$ cat src/rtl/bubble_level_pkg.sv
`default_nettype none
// +--------------------------------------------------------------------------+
// | Module  : bubble_level_pkg                                               |
// | Purpose : Shared types and constants for the bubble-level demo: master   |
// |           FSM state encoding, default I2C addressing and LED bar size.   |
// | Revision: 1.0 - initial release                                          |
// +--------------------------------------------------------------------------+
package bubble_level_pkg;

  typedef enum logic [3:0] {
    IDLE      = 4'd0,
    WR_SETUP  = 4'd1,
    WR_STROBE = 4'd2,
    WR_BUSY   = 4'd3,
    WR_DONE   = 4'd4,
    WR_CHECK  = 4'd5,
    RD_SETUP  = 4'd6,
    RD_STROBE = 4'd7,
    RD_BUSY   = 4'd8,
    RD_VALID  = 4'd9,
    RD_CHECK  = 4'd10,
    RD_DELAY  = 4'd11,
    ERROR     = 4'd12
  } state_t;

  localparam logic [6:0] DEFAULT_SLAVE_ADDR7 = 7'h68;
  localparam logic [7:0] DEFAULT_WAKE_REG    = 8'h6B;
  localparam logic [7:0] DEFAULT_AXIS_REG    = 8'h3D;

  // Every transfer is command byte + one data byte.
  localparam logic [7:0] XFER_NUM_BYTES = 8'd2;

  localparam int NUM_LEDS   = 9;
  localparam int LED_CENTER = 4;

endpackage
`default_nettype wire

$ cat src/rtl/bubble_level_fsm_level_led_decoder.sv
`default_nettype none
// +--------------------------------------------------------------------------+
// | Module  : level_led_decoder                                              |
// | Purpose : Maps a signed 8-bit tilt sample to a one-hot LED bar.          |
// |           q = s/2 (toward zero), idx = clamp(LED_CENTER - q, 0, N-1).    |
// | Ports   : data_i [7:0]          signed tilt sample                       |
// |           led_o  [NUM_LEDS-1:0] one-hot bar, bit LED_CENTER = level      |
// | Revision: 1.0 - initial release                                          |
// +--------------------------------------------------------------------------+
module level_led_decoder
  import bubble_level_pkg::*;
(
  input  logic [7:0]          data_i,
  output logic [NUM_LEDS-1:0] led_o
);

  logic signed [7:0] w_s;
  logic signed [7:0] w_q;
  logic        [8:0] w_diff;
  logic        [3:0] w_idx;

  always_comb begin
    w_s    = $signed(data_i);
    // SV signed division truncates toward zero, which is the intended rounding.
    w_q    = w_s / 8'sd2;
    // 9-bit difference cannot overflow: range is 4-63 .. 4+64.
    w_diff = 9'(LED_CENTER) - {w_q[7], w_q};
    if ($signed(w_diff) < 0)
      w_idx = 4'd0;
    else if ($signed(w_diff) > (NUM_LEDS - 1))
      w_idx = 4'(NUM_LEDS - 1);
    else
      w_idx = w_diff[3:0];
    led_o = NUM_LEDS'(1) << w_idx;
  end

endmodule
`default_nettype wire

$ cat src/rtl/bubble_level_fsm.sv
`default_nettype none
// +--------------------------------------------------------------------------+
// | Module  : bubble_level_fsm                                               |
// | Purpose : Master FSM for the bubble-level demo. Wakes the accelerometer  |
// |           through a byte-oriented I2C master core, then loops reading    |
// |           one tilt axis register and shows it on a one-hot LED bar.      |
// |           Any bus failure latches error_led_o until reset.               |
// | Ports   : clk_i, reset_ni (async, active low)                            |
// |           i2c_* inputs : status from the I2C core (busy, ack, arb, done, |
// |                          read valid, read data)                          |
// |           i2c_* outputs: write/read strobes, address, data, command,     |
// |                          byte count                                      |
// |           error_led_o, led_o[8:0]                                        |
// | Config  : LEVEL_FSM_SAMPLE_DELAY_EN - when defined, waits DELAY_CYCLES   |
// |           in RD_DELAY between samples.                                   |
// | Revision: 1.0 - initial release                                          |
// +--------------------------------------------------------------------------+
module bubble_level_fsm
  import bubble_level_pkg::*;
#(
  parameter logic [6:0] SLAVE_ADDR7 = DEFAULT_SLAVE_ADDR7,
  parameter logic [7:0] WAKE_REG    = DEFAULT_WAKE_REG,
  parameter logic [7:0] AXIS_REG    = DEFAULT_AXIS_REG
`ifdef LEVEL_FSM_SAMPLE_DELAY_EN
  , parameter int       DELAY_CYCLES = 16
`endif
) (
  input  logic                clk_i,
  input  logic                reset_ni,
  input  logic                i2c_busy_i,
  input  logic                i2c_rxak_i,
  input  logic                i2c_arb_lost_i,
  input  logic                i2c_write_done_i,
  input  logic                i2c_data_out_valid_i,
  input  logic [7:0]          i2c_data_out_i,
  output logic                i2c_write_o,
  output logic                i2c_read_o,
  output logic [7:0]          i2c_slave_addr_o,
  output logic [7:0]          i2c_din_o,
  output logic [7:0]          i2c_command_byte_o,
  output logic [7:0]          i2c_num_bytes_o,
  output logic                error_led_o,
  output logic [NUM_LEDS-1:0] led_o
);

  state_t              r_state;
  logic                r_write;
  logic                r_read;
  logic [7:0]          r_addr;
  logic [7:0]          r_din;
  logic [7:0]          r_cmd;
  logic [7:0]          r_nbytes;
  logic                r_err_led;
  logic [NUM_LEDS-1:0] r_led;
  logic                r_seen_busy;  // busy observed high during this transfer
  logic                r_bus_err;    // error flags captured with done/valid
  logic [7:0]          r_data;       // sample captured with valid
  logic [NUM_LEDS-1:0] w_led;

`ifdef LEVEL_FSM_SAMPLE_DELAY_EN
  localparam int CNT_W = $clog2(DELAY_CYCLES + 1);
  logic [CNT_W-1:0]    r_cnt;
`endif

  level_led_decoder u_decoder (
    .data_i (r_data),
    .led_o  (w_led)
  );

  always_ff @(posedge clk_i or negedge reset_ni) begin
    if (!reset_ni) begin
      r_state     <= IDLE;
      r_write     <= 1'b0;
      r_read      <= 1'b0;
      r_addr      <= 8'h00;
      r_din       <= 8'h00;
      r_cmd       <= 8'h00;
      r_nbytes    <= 8'h00;
      r_err_led   <= 1'b0;
      r_led       <= '0;
      r_seen_busy <= 1'b0;
      r_bus_err   <= 1'b0;
      r_data      <= 8'h00;
`ifdef LEVEL_FSM_SAMPLE_DELAY_EN
      r_cnt       <= '0;
`endif
    end else begin
      // Strobes are single-cycle unless a state re-asserts them.
      r_write <= 1'b0;
      r_read  <= 1'b0;
      case (r_state)
        IDLE: begin
          if (!i2c_busy_i) begin
            r_addr   <= {SLAVE_ADDR7, 1'b0};
            r_cmd    <= WAKE_REG;
            r_din    <= 8'h00;
            r_nbytes <= XFER_NUM_BYTES;
            r_state  <= WR_SETUP;
          end
        end
        WR_SETUP: begin
          r_write <= 1'b1;
          r_state <= WR_STROBE;
        end
        WR_STROBE: begin
          r_seen_busy <= 1'b0;
          r_state     <= WR_BUSY;
        end
        // A done seen while still waiting on busy covers a core whose busy
        // pulse is too short to observe; errors are captured alongside.
        WR_BUSY: begin
          if (i2c_write_done_i) begin
            r_bus_err <= i2c_arb_lost_i | i2c_rxak_i;
            r_state   <= WR_CHECK;
          end else begin
            if (i2c_busy_i)
              r_seen_busy <= 1'b1;
            if (r_seen_busy && !i2c_busy_i)
              r_state <= WR_DONE;
          end
        end
        WR_DONE: begin
          if (i2c_write_done_i) begin
            r_bus_err <= i2c_arb_lost_i | i2c_rxak_i;
            r_state   <= WR_CHECK;
          end
        end
        WR_CHECK: begin
          if (r_bus_err || i2c_arb_lost_i || i2c_rxak_i) begin
            r_err_led <= 1'b1;
            r_state   <= ERROR;
          end else begin
            r_state <= RD_SETUP;
          end
        end
        RD_SETUP: begin
          if (!i2c_busy_i) begin
            r_addr   <= {SLAVE_ADDR7, 1'b0};
            r_cmd    <= AXIS_REG;
            r_nbytes <= XFER_NUM_BYTES;
            r_state  <= RD_STROBE;
          end
        end
        RD_STROBE: begin
          r_read      <= 1'b1;
          r_seen_busy <= 1'b0;
          r_state     <= RD_BUSY;
        end
        // rxak is not an error on reads: the master NACKs the final byte.
        RD_BUSY: begin
          if (i2c_data_out_valid_i) begin
            r_bus_err <= i2c_arb_lost_i;
            r_data    <= i2c_data_out_i;
            r_state   <= RD_CHECK;
          end else begin
            if (i2c_busy_i)
              r_seen_busy <= 1'b1;
            if (r_seen_busy && !i2c_busy_i)
              r_state <= RD_VALID;
          end
        end
        RD_VALID: begin
          if (i2c_data_out_valid_i) begin
            r_bus_err <= i2c_arb_lost_i;
            r_data    <= i2c_data_out_i;
            r_state   <= RD_CHECK;
          end
        end
        RD_CHECK: begin
          if (r_bus_err || i2c_arb_lost_i) begin
            r_err_led <= 1'b1;
            r_state   <= ERROR;
          end else begin
            r_led <= w_led;
`ifdef LEVEL_FSM_SAMPLE_DELAY_EN
            r_cnt   <= CNT_W'(DELAY_CYCLES - 1);
            r_state <= RD_DELAY;
`else
            r_state <= RD_SETUP;
`endif
          end
        end
`ifdef LEVEL_FSM_SAMPLE_DELAY_EN
        RD_DELAY: begin
          if (r_cnt == '0)
            r_state <= RD_SETUP;
          else
            r_cnt <= r_cnt - 1'b1;
        end
`endif
        ERROR: begin
          r_state <= ERROR;
        end
        default: begin
          r_state <= IDLE;
        end
      endcase
    end
  end

  assign i2c_write_o        = r_write;
  assign i2c_read_o         = r_read;
  assign i2c_slave_addr_o   = r_addr;
  assign i2c_din_o          = r_din;
  assign i2c_command_byte_o = r_cmd;
  assign i2c_num_bytes_o    = r_nbytes;
  assign error_led_o        = r_err_led;
  assign led_o              = r_led;

endmodule
`default_nettype wire

$ cat config.mk
export PLATFORM = ihp-sg13g2
export DESIGN_NAME = bubble_level_fsm
export DESIGN_NICKNAME = d
export VERILOG_FILES = /design/src/rtl/bubble_level_pkg.sv /design/src/rtl/bubble_level_fsm_level_led_decoder.sv /design/src/rtl/bubble_level_fsm.sv
export SDC_FILE = /design/constraint.sdc
export NUM_CORES = 1
export LEC_CHECK = 0
export ABC_AREA = 1
export CAP_MARGIN = 20
export CORE_MARGIN = 18
export CORE_UTILIZATION = 65
export CTS_BUF_LIST = sg13g2_buf_8
export CTS_CLUSTER_SIZE = 4
export DETAILED_ROUTE_END_ITERATION = 7
export DONT_BUFFER_PORTS = 1
export PLACE_DENSITY = 0.93
export SLEW_MARGIN = 40
export SYNTH_ARGS = -nofsm -noshare
export SYNTH_HDL_FRONTEND = slang
export SYNTH_SLANG_ARGS = --single-unit
$ cat constraint.sdc
create_clock -name clk_i -period 3.45 [get_ports clk_i]
set_clock_uncertainty 0.15 [all_clocks]
set_input_delay 0.1725 -clock clk_i [delete_from_list [all_inputs] [get_ports clk_i]]
set_output_delay 0.1725 -clock clk_i [all_outputs]
set_load 0.05 [all_outputs]
==> impl_results.md, run 1 <==
- Clock sink count: 29
- Clock insertion delay at the later pin of the skew report: 160 ps
- Final Max Tran Viols: 0
- Syn Inst Count: 235
- Initial antenna violation count: 0
- Setup TNS: 0 ps
- Share of layout cells above drive strength 1: 7.45%
- Iter 0 DRT Violations: 76
- Slew @ Worst Pin: 474 ps
- Final wirelength: 5540 µm
- Design area: 3460 µm²
- Final Wtd Congestion: 0.508
- Crit path arrival time: 1480 ps
- Metal4 wire len: 192 µm
- WL Metal2: 2770 µm
- Worst setup path category: reg -> reg
- R2R depth: 8
- Area leader, netlist: dfrbpq_1
- Max frequency: 629 MHz
- Grt total ovfl: 0
- First-pass GRT wire length: 8600 µm
- Die Ht: 105 µm
- Crit path max fanout: 5
- Synth area leaders: dfrbpq_1, nand2_1, buf_1, a21oi_1, inv_1
- Max-Cap Viols: 0
- Synthesized cell area: 3080 µm²
- Largest net degree at the start of global routing: 30
- Vias in the first global route: 1,376
- Synthesis warning total: 1
- Flop2flop setup slack: 1860 ps
- Top sig layer: Metal4
- Clock slew at reported path FFs: 20 ps
- Hold-critical path endpoint: r_bus_err$_DFFE_PN0P_
- # setup viols final: 0
- Htree depth: 3
- DP Area: 3030 µm²
- Critical path launch point type: register
- HP Class: in -> reg
- Core ar.: 4380 µm²
- Status: finished, final reports clean
- Area Growth Syn to Fin: 12.6%
- Post-CTS sizing: 0
- Initial Util: 70.2%
- TritonRoute pass-1 iters: 4
- DP Wirelength: 4060 µm
- N_diodes: 0
- Metal3 wire len: 2580 µm
- Leak: 80.4 nW
- Period Utilization, post-route: 46.1%
- Avg Cell Area, Syn: 13.1 µm²
- Pre-CTS WS: 1900 ps
- ANT nets after route: 0
- Yosys cell types: 25
- RR Startpoint: r_data[7]$_DFFE_PN0P_
- Final #Nets: 269
- Worst hold path depth: 2
- CTS tree: done
- Crit path required time: 3340 ps
- Max-fanout violation count: 0
- Buffers on Ports: 0
- Post-DR vias/cell: 5.69
- Top Ports: 59
- Power density over the cells: 416 nW/µm²
- RSZ-0062 raised after global routing: no
- Setup crit end kind: register
- Hold wc startpoint: i2c_rxak_i
- DRC Markers: 0
- Synth Register Bits: 29
- Final Hold Viols: 0
- Row cnt: 17
- Clock Tree Root: buf_8
- Total global routing track utilization: 7.26%
- Worst setup margin: 1860 ps
- Die Area: 11,000 µm²
- Relative slew slack: 81.1%
- Max VDD drop: 3320 µV
- TritonCTS Buffers: 9
- Sequential fraction of the synthesis area: 46.2%
- Vias: 1,452
- Die Span X: 105 µm
- # Taps: 0
- Top-area cell type share of the netlist area: 46.2%
- Worst reg2reg path endpoint: led_o[1]$_DFFE_PN0P_
- Clk buf depth: 2
- Fin crit period: 1590 ps
- Avg WL per Cell: 21.7 µm
==> area by class of cell <==
type	instances	area, µm²
Inverter	33	185
Timing Repair Buffer	19	245
Multi-Input combinational cell	141	1230
Tie cell	21	152
Clock inverter	3	16.3
Sequential cell	29	1420
Clock buffer	9	212
Fill cell	187	918
==> registers in the layout, summed over array words and instances, names as in the netlist <==
name,flops
i2c_num_bytes_o,1
i2c_write_o,1
r_data,8
i2c_read_o,1
r_seen_busy,1
led_o,9
i2c_command_byte_o,2
error_led_o,1
r_bus_err,1
r_state,4
==> power by group <==
group	total (mW)	internal (mW)	switching, mW
logic	0.401	0.130	0.271
clock network	0.287	0.193	0.0940
registers	0.752	0.617	0.135
==> cells in the mapped netlist <==
cell type and number:
o21ai_1 11, nand3_1 11, a21oi_1 18, dfrbpq_1 29, nor2_2 2, buf_4 1, nor2b_1 2, nor4_1 2
nor3_2 1, tielo 1, nand4_1 8, mux2_1 2, mux2_2 1, buf_1 30, and3_1 1, nand2b_1 4
nand2_1 46, inv_1 30, nor3_1 5, inv_2 3, nand2_2 2, and2_1 1, a221oi_1 1, nor2_1 22
a21o_1 1
==> per-stage QoR <==
step | hold WS, ps | power, mW | util, % | instances
3_5_place_dp | 128 | 1.14 | 69.3 | 228
5_1_grt | 27.3 | 1.52 | 79.0 | 255
3_3_place_gp | 124 | 1.12 | 69.3 | 228
6_report | 32.0 | 1.44 | 79.0 | 255
4_1_cts | 23.8 | 1.44 | 78.2 | 250
2_1_floorplan | 120 | 1.06 | - | 255
==> critical path: stages (launching register included) <==
cell and delay [ps]:
dfrbpq_1 200, nand2_2 90, nor3_2 150, nand3_1 130, a21oi_1 140, nand3_1 170, a21oi_1 210, nand4_1 170
nand2_1 50
==> cell usage in the layout, fill, tap and decap left out, drive strengths merged <==
cell         netlist  final
nand4              8      8
inv               33     36
nor3               6      6
nor2b              2      2
tielo              1     21
and2               1      1
nor2              24     24
a21o               1      1
mux2               3      3
nand2b             4      4
dfrbpq            29     29
nand3             11     11
nand2             48     48
o21ai             11     11
dlygate4sd3        0     10
buf               31     18
a221oi             1      1
and3               1      1
nor4               2      2
a21oi             18     18
==> timing repair <==
item,CTS,global route
hold buffers,10,0
endpoints found under the hold margin,38,0
setup buffers,0,0
==> worst max-delay path by stage <==
stage                                end  cells after the start             startpoint  slack, ps
CTS                 led_o[1]$_DFFE_PN0P_                      8  r_data[7]$_DFFE_PN0P_       1890
finish              led_o[1]$_DFFE_PN0P_                      8  r_data[7]$_DFFE_PN0P_       1860
global route        led_o[4]$_DFFE_PN0P_                     11  r_data[7]$_DFFE_PN0P_       1730
detailed placement  led_o[1]$_DFFE_PN0P_                      8  r_data[7]$_DFFE_PN0P_       1900
global placement    led_o[4]$_DFFE_PN0P_                     11  r_data[7]$_DFFE_PN0P_       1940
floorplan           led_o[4]$_DFFE_PN0P_                     11  r_data[7]$_DFFE_PN0P_       2090
==> logic make-up (layout without fill, tap and decap cells) <==
logic type,count (synthesis),count (layout),share of synthesized area [%]
flops,29,29,46.2
mux,3,3,1.83
compound gates,31,31,9.44
other cells,1,21,0.236
simple gates,107,107,28.7
buf+inv,64,64,13.6
==> metal layers <==
layer   GRT usage [%]  vias to the layer above
Metal4              0                        0
Metal1              -                      763
Metal5              0                        -
Metal3           11.2                       44
Metal2           18.8                      645
No activity file was read; power rests on OpenSTA's default activity.
==> run 2: changes to the inputs <==
--- a/config.mk
+++ b/config.mk
@@ -8,12 +8,12 @@
 export ABC_AREA = 1
 export CAP_MARGIN = 20
 export CORE_MARGIN = 18
-export CORE_UTILIZATION = 65
+export CORE_UTILIZATION = 63
 export CTS_BUF_LIST = sg13g2_buf_8
 export CTS_CLUSTER_SIZE = 4
 export DETAILED_ROUTE_END_ITERATION = 7
 export DONT_BUFFER_PORTS = 1
-export PLACE_DENSITY = 0.93
+export PLACE_DENSITY = 0.9
 export SLEW_MARGIN = 40
 export SYNTH_ARGS = -nofsm -noshare
 export SYNTH_HDL_FRONTEND = slang
==> constraint.sdc (replaced) <==
create_clock -name clk_i -period 1.6 [get_ports clk_i]
set_clock_uncertainty 0.15 [all_clocks]
set_input_delay 0.08 -clock clk_i [delete_from_list [all_inputs] [get_ports clk_i]]
set_output_delay 0.08 -clock clk_i [all_outputs]
set_load 0.05 [all_outputs]
==> impl_results.md, run 2 (synthesis gave the netlist of run 1 again) <==
- Clock slew at reported path FFs: 20 ps
- Avg WL per Cell: 21.7 µm
- Clock sink count: 29
- Setup crit end kind: register
- Max VDD drop: 9190 µV
- Register area: 1420 µm²
- Flop2flop setup slack: -20 ps
- Slowest CP cell: nand4_1
- Max FFs per register: 9
- Htree depth: 3
- Slew @ Worst Pin: 419 ps
- Failing checks: negative setup slack
- R2R depth: 12
- Grt total ovfl: 0
- Commonest non-fill, non-tap cell in the layout: nand2_1
- Max-fanout violation count: 0
- # Taps: 0
- Hold-critical path endpoint: led_o[3]$_DFFE_PN0P_
- Largest stage delay, worst path: 230 ps
- RSZ-0062 raised after global routing: yes
- DP Area: 3070 µm²
- Crit path max fanout: 5
- Status: finished, violations left
- Row cnt: 18
- Clk buf depth: 2
- Worst setup margin: -23.2 ps
- Post-route insts no fill: 277
- Worst hold path depth: 5
- Area of the multi-input gates: 1280 µm²
- Leak: 94.3 nW
- Post-DR vias/cell: 5.80
- Worst setup path category: reg -> reg
- RR Startpoint: r_data[7]$_DFFE_PN0P_
- Final #Nets: 291
- Final wirelength: 6020 µm
- Most frequent cells in the layout: nand2_1, inv_1, dfrbpq_1
- Vias: 1,606
- Total power: 3.29 mW
- Die Span X: 106 µm
- N_diodes: 0
- Clock insertion delay at the later pin of the skew report: 170 ps
- CP Cell Sequence: nand2_2 -> nor3_2 -> nand4_1 -> nand2_2 -> nand3_1 -> buf_4 -> nand2_2 -> nand2_1 -> nor2_2 -> nand2_1 -> nand2b_1 -> nand2_1
- CP Launch Point: r_data[7]$_DFFE_PN0P_
- Clock Tree Root: buf_8
- Fin crit period: 1620 ps
- Crit path required time: 1500 ps
- Filler Cell Count: 180
- Design area: 3710 µm²
- Die Area: 11,200 µm²
- First-pass GRT wire length: 8370 µm
- # placed instances: 233
- Max frequency: 616 MHz
- Max-Cap Viols: 0
- Buffers on Ports: 0
- ANT nets after route: 0
- Iter 0 DRT Violations: 84
- Initial antenna violation count: 0
- Crit path arrival time: 1520 ps
- Largest net degree at the start of global routing: 30
- DRC Markers: 0
- TritonRoute pass-1 iters: 4
- Critical path launch point type: register
- TritonCTS Buffers: 9
- CTS tree: done
- Area Growth Syn to Fin: 20.6%
- # setup viols final: 5
- Relative slew slack: 83.3%
- Power density over the cells: 886 nW/µm²
- Top Ports: 59
- Total global routing track utilization: 7.05%
- Hold wc startpoint: i2c_arb_lost_i
- Core ar.: 4740 µm²
- Initial Util: 64.9%
- Final Wtd Congestion: 0.518
- Period Utilization, post-route: 101%
- Vias in the first global route: 1,438
- Worst reg2reg path endpoint: led_o[4]$_DFFE_PN0P_
- Share of layout cells above drive strength 1: 12.6%
- Die Ht: 106 µm
- Pre-CTS WS: 56.5 ps
- Final Max Tran Viols: 0
- DP Wirelength: 3980 µm
- HP Class: in -> reg
- Final Hold Viols: 0
-- run 2: cell count changes in the layout (fill, tap and decap cells not counted), sizes merged --
| cell | before | now |
|---|---|---|
| dlygate4sd3 | 10 | 13 |
| buf | 18 | 37 |
-- run 2: routing by layer --
layer	wire length, µm	up-vias	part of all wire [%]	GRT usage [%]
Metal5	0	-	0	0
Metal3	2710	76	45	11.6
Metal4	379	0	6.3	0.0440
Metal1	-	817	-	-
Metal2	2930	713	49	17.3
-- run 2: worst max path at each step --
stage | endpoint | slack, ps
after global routing | led_o[4]$_DFFE_PN0P_ | -180
final | led_o[4]$_DFFE_PN0P_ | -20
after floorplan | led_o[4]$_DFFE_PN0P_ | 240
after detailed placement | led_o[6]$_DFFE_PN0P_ | 60
after global placement | led_o[6]$_DFFE_PN0P_ | 100
after CTS | led_o[5]$_DFFE_PN0P_ | 50
-- run 2: metrics by stage --
| step | setup TNS [ps] | hold WS, ps | utilization [%] |
|---|---|---|---|
| detailed placement | 0 | 33.9 | 64.8 |
| CTS | 0 | 16.1 | 74.1 |
| global placement | 0 | 31.4 | 64.8 |
| global route | -1180 | 33.8 | 78.4 |
| floorplan | 0 | 27.0 | - |
| finish | -62.0 | 21.9 | 78.4 |
-- run 2: repair_timing --
item / in CTS / in global routing
hold buffers: 13 / 0
endpoints found under the hold margin: 41 / 0
endpoints found under the setup margin: 0 / 8
resized for setup: 0 / 15
setup buffers: 0 / 15
-- run 2: power by group --
part	switching (mW)	total [mW]	internal, mW
registers	0.221	1.56	1.34
logic	0.734	1.11	0.373
clock network	0.209	0.626	0.417
-- run 2: cell type report --
cell class              instances  share of cell area, %
tie cells                      21                   4.11
clock inverters                 3                  0.440
inverters                      33                   5.04
clock buffers                   9                   5.72
flip-flops and latches         29                   38.4
repair buffers                 41                   11.9
multi-input cells             141                   34.4
-- run 2: worst max-delay path: cells and delay by family (launching register included) --
kind / cells / cell delay (ps)
AND/OR/NAND/NOR: 11 / 1070
flip-flops: 1 / 190
buffers and inverters: 1 / 110
==> run 3: changes to the inputs <==
--- a/config.mk
+++ b/config.mk
@@ -14,7 +14,6 @@
 export DETAILED_ROUTE_END_ITERATION = 7
 export DONT_BUFFER_PORTS = 1
 export PLACE_DENSITY = 0.9
-export SLEW_MARGIN = 40
 export SYNTH_ARGS = -nofsm -noshare
 export SYNTH_HDL_FRONTEND = slang
 export SYNTH_SLANG_ARGS = --single-unit
==> constraint.sdc (replaced) <==
create_clock -name clk_i -period 1.52 [get_ports clk_i]
set_clock_uncertainty 0.15 [all_clocks]
set_input_delay 0.076 -clock clk_i [delete_from_list [all_inputs] [get_ports clk_i]]
set_output_delay 0.076 -clock clk_i [all_outputs]
set_load 0.05 [all_outputs]
==> impl_results.md, run 3 (synthesis gave the netlist of run 1 again) <==
- Status: finished, violations left
- Failing checks: negative hold slack, negative setup slack
- Worst setup margin: -33.8 ps
- Period Utilization, post-route: 102%
- TritonRoute pass-1 iters: 4
- Iter 0 DRT Violations: 85
- Buffers on Ports: 0
- Final Hold Viols: 1
- Critical path launch point type: register
- Commonest non-fill, non-tap cell in the layout: nand2_1
- Crit path max fanout: 4
- Max-fanout violation count: 0
- Vias in the first global route: 1,538
- First-pass GRT wire length: 9050 µm
- Relative slew slack: 83.3%
- Clk buf depth: 2
- Row cnt: 18
- RSZ-0062 raised after global routing: yes
- Max FFs per register: 9
- TritonCTS Buffers: 9
- Initial antenna violation count: 0
- Clock insertion delay at the later pin of the skew report: 160 ps
- Setup TNS: -130 ps
- Die Ht: 106 µm
- Final #Nets: 288
- Core ar.: 4740 µm²
- Post-DR vias/cell: 5.65
- Die Area: 11,200 µm²
- Initial Util: 64.9%
- Crit path arrival time: 1450 ps
- Min Hold Slack: -29.7 ps
- HP Class: in -> reg
- Top Ports: 59
- ANT nets after route: 0
- DRC Markers: 0
- Clock slew at reported path FFs: 30 ps
- Metal3 Use GR: 11.2%
- Most frequent cells in the layout: nand2_1, inv_1, dfrbpq_1
- Leak: 93.3 nW
- Setup crit end kind: register
- Vias: 1,549
- # setup viols final: 7
- Max frequency: 644 MHz
- Pre-CTS WS: -30.1 ps
- Power density over the cells: 935 nW/µm²
- Total global routing track utilization: 7.39%
- DP Wirelength: 4120 µm
- Final wirelength: 5930 µm
- Final Max Tran Viols: 0
- Avg WL per Cell: 21.6 µm
- Die Span X: 106 µm
- Max-Cap Viols: 0
- Grt total ovfl: 0
- Htree depth: 3
- Area Growth Syn to Fin: 20.1%
- Share of layout cells above drive strength 1: 14.2%
- # Taps: 0
- Worst setup path category: reg -> reg
- GR Layer Usage Metal2: 19.1%
- Metal4 Use GR: 0.264%
- Crit path required time: 1420 ps
- Slew @ Worst Pin: 419 ps
- Most used routing layer in global routing: Metal2
- Max VDD drop: 8040 µV
- Clock Tree Root: buf_8
- Clock sink count: 29
- R2R depth: 12
- N_diodes: 0
- Worst hold path depth: 3
- Largest net degree at the start of global routing: 30
- Fin crit period: 1550 ps
- CTS tree: done
- Final Wtd Congestion: 0.516
-- run 3: worst max-delay path, cell delays in order (launching register included) --
cell      delay (ps)
dfrbpq_2         190
nand2_2           80
nor3_2           130
nand3_1          160
a21oi_2          110
nand3_1          110
buf_2            120
nand2_2           50
nand2_2           60
nor2_2           110
nand2_2           60
nand2b_1          80
nand2_1           30
-- run 3: metal layers --
metal	wire length [µm]	part of all wire, %
Metal5	0	0
Metal4	212	3.6
Metal3	2660	45
Metal2	3050	51
-- run 3: cell type report --
class | count | area, µm²
flip-flops and latches | 29 | 1430
multi-input cells | 141 | 1290
fillers | 189 | 1040
repair buffers | 38 | 403
clock buffers | 9 | 212
inverters | 33 | 191
tie cells | 21 | 152
clock inverters | 3 | 16.3
-- run 3: timing repair --
item | 4_1_cts | 5_1_grt
cloned | 0 | 0
endpoints found under the hold margin | 41 | 0
setup endpoints to repair | 8 | 10
pin swaps | 5 | 15
resized for setup | 5 | 16
setup buffers | 7 | 7
hold buffers | 12 | 0
-- run 3: per-stage QoR --
step                      instance area, µm²  hold WS [ps]  utilization (%)  instances  power [mW]
final                                   3690         -29.7             78.0        274        3.45
after floorplan                         3220          23.0                -        255        2.41
after global placement                  3070          27.3             64.8        233        2.55
after global routing                    3690         -10.6             78.0        274        3.64
after CTS                               3570          2.58             75.5        264        3.34
after detailed placement                3070          29.4             64.8        233        2.59
-- run 3: path summary, 6_finish.rpt --
kind | start | end | slack [ps]
setup reg to reg | r_data[7]$_DFFE_PN0P_ | led_o[4]$_DFFE_PN0P_ | -30
setup / recovery | r_data[7]$_DFFE_PN0P_ | led_o[4]$_DFFE_PN0P_ | -30
hold reg to reg | i2c_command_byte_o[1]$_DFFE_PN0P_ | i2c_command_byte_o[1]$_DFFE_PN0P_ | 140
hold / removal | i2c_write_done_i | r_bus_err$_DFFE_PN0P_ | -30
max in group asynchronous | reset_ni | led_o[1]$_DFFE_PN0P_ | 400
min in group asynchronous | reset_ni | led_o[3]$_DFFE_PN0P_ | 470
-- run 3: power by group --
part	internal (mW)	switching [mW]
Combinational	0.382	0.770
Clock	0.439	0.218
Sequential	1.41	0.237
Total	2.23	1.22
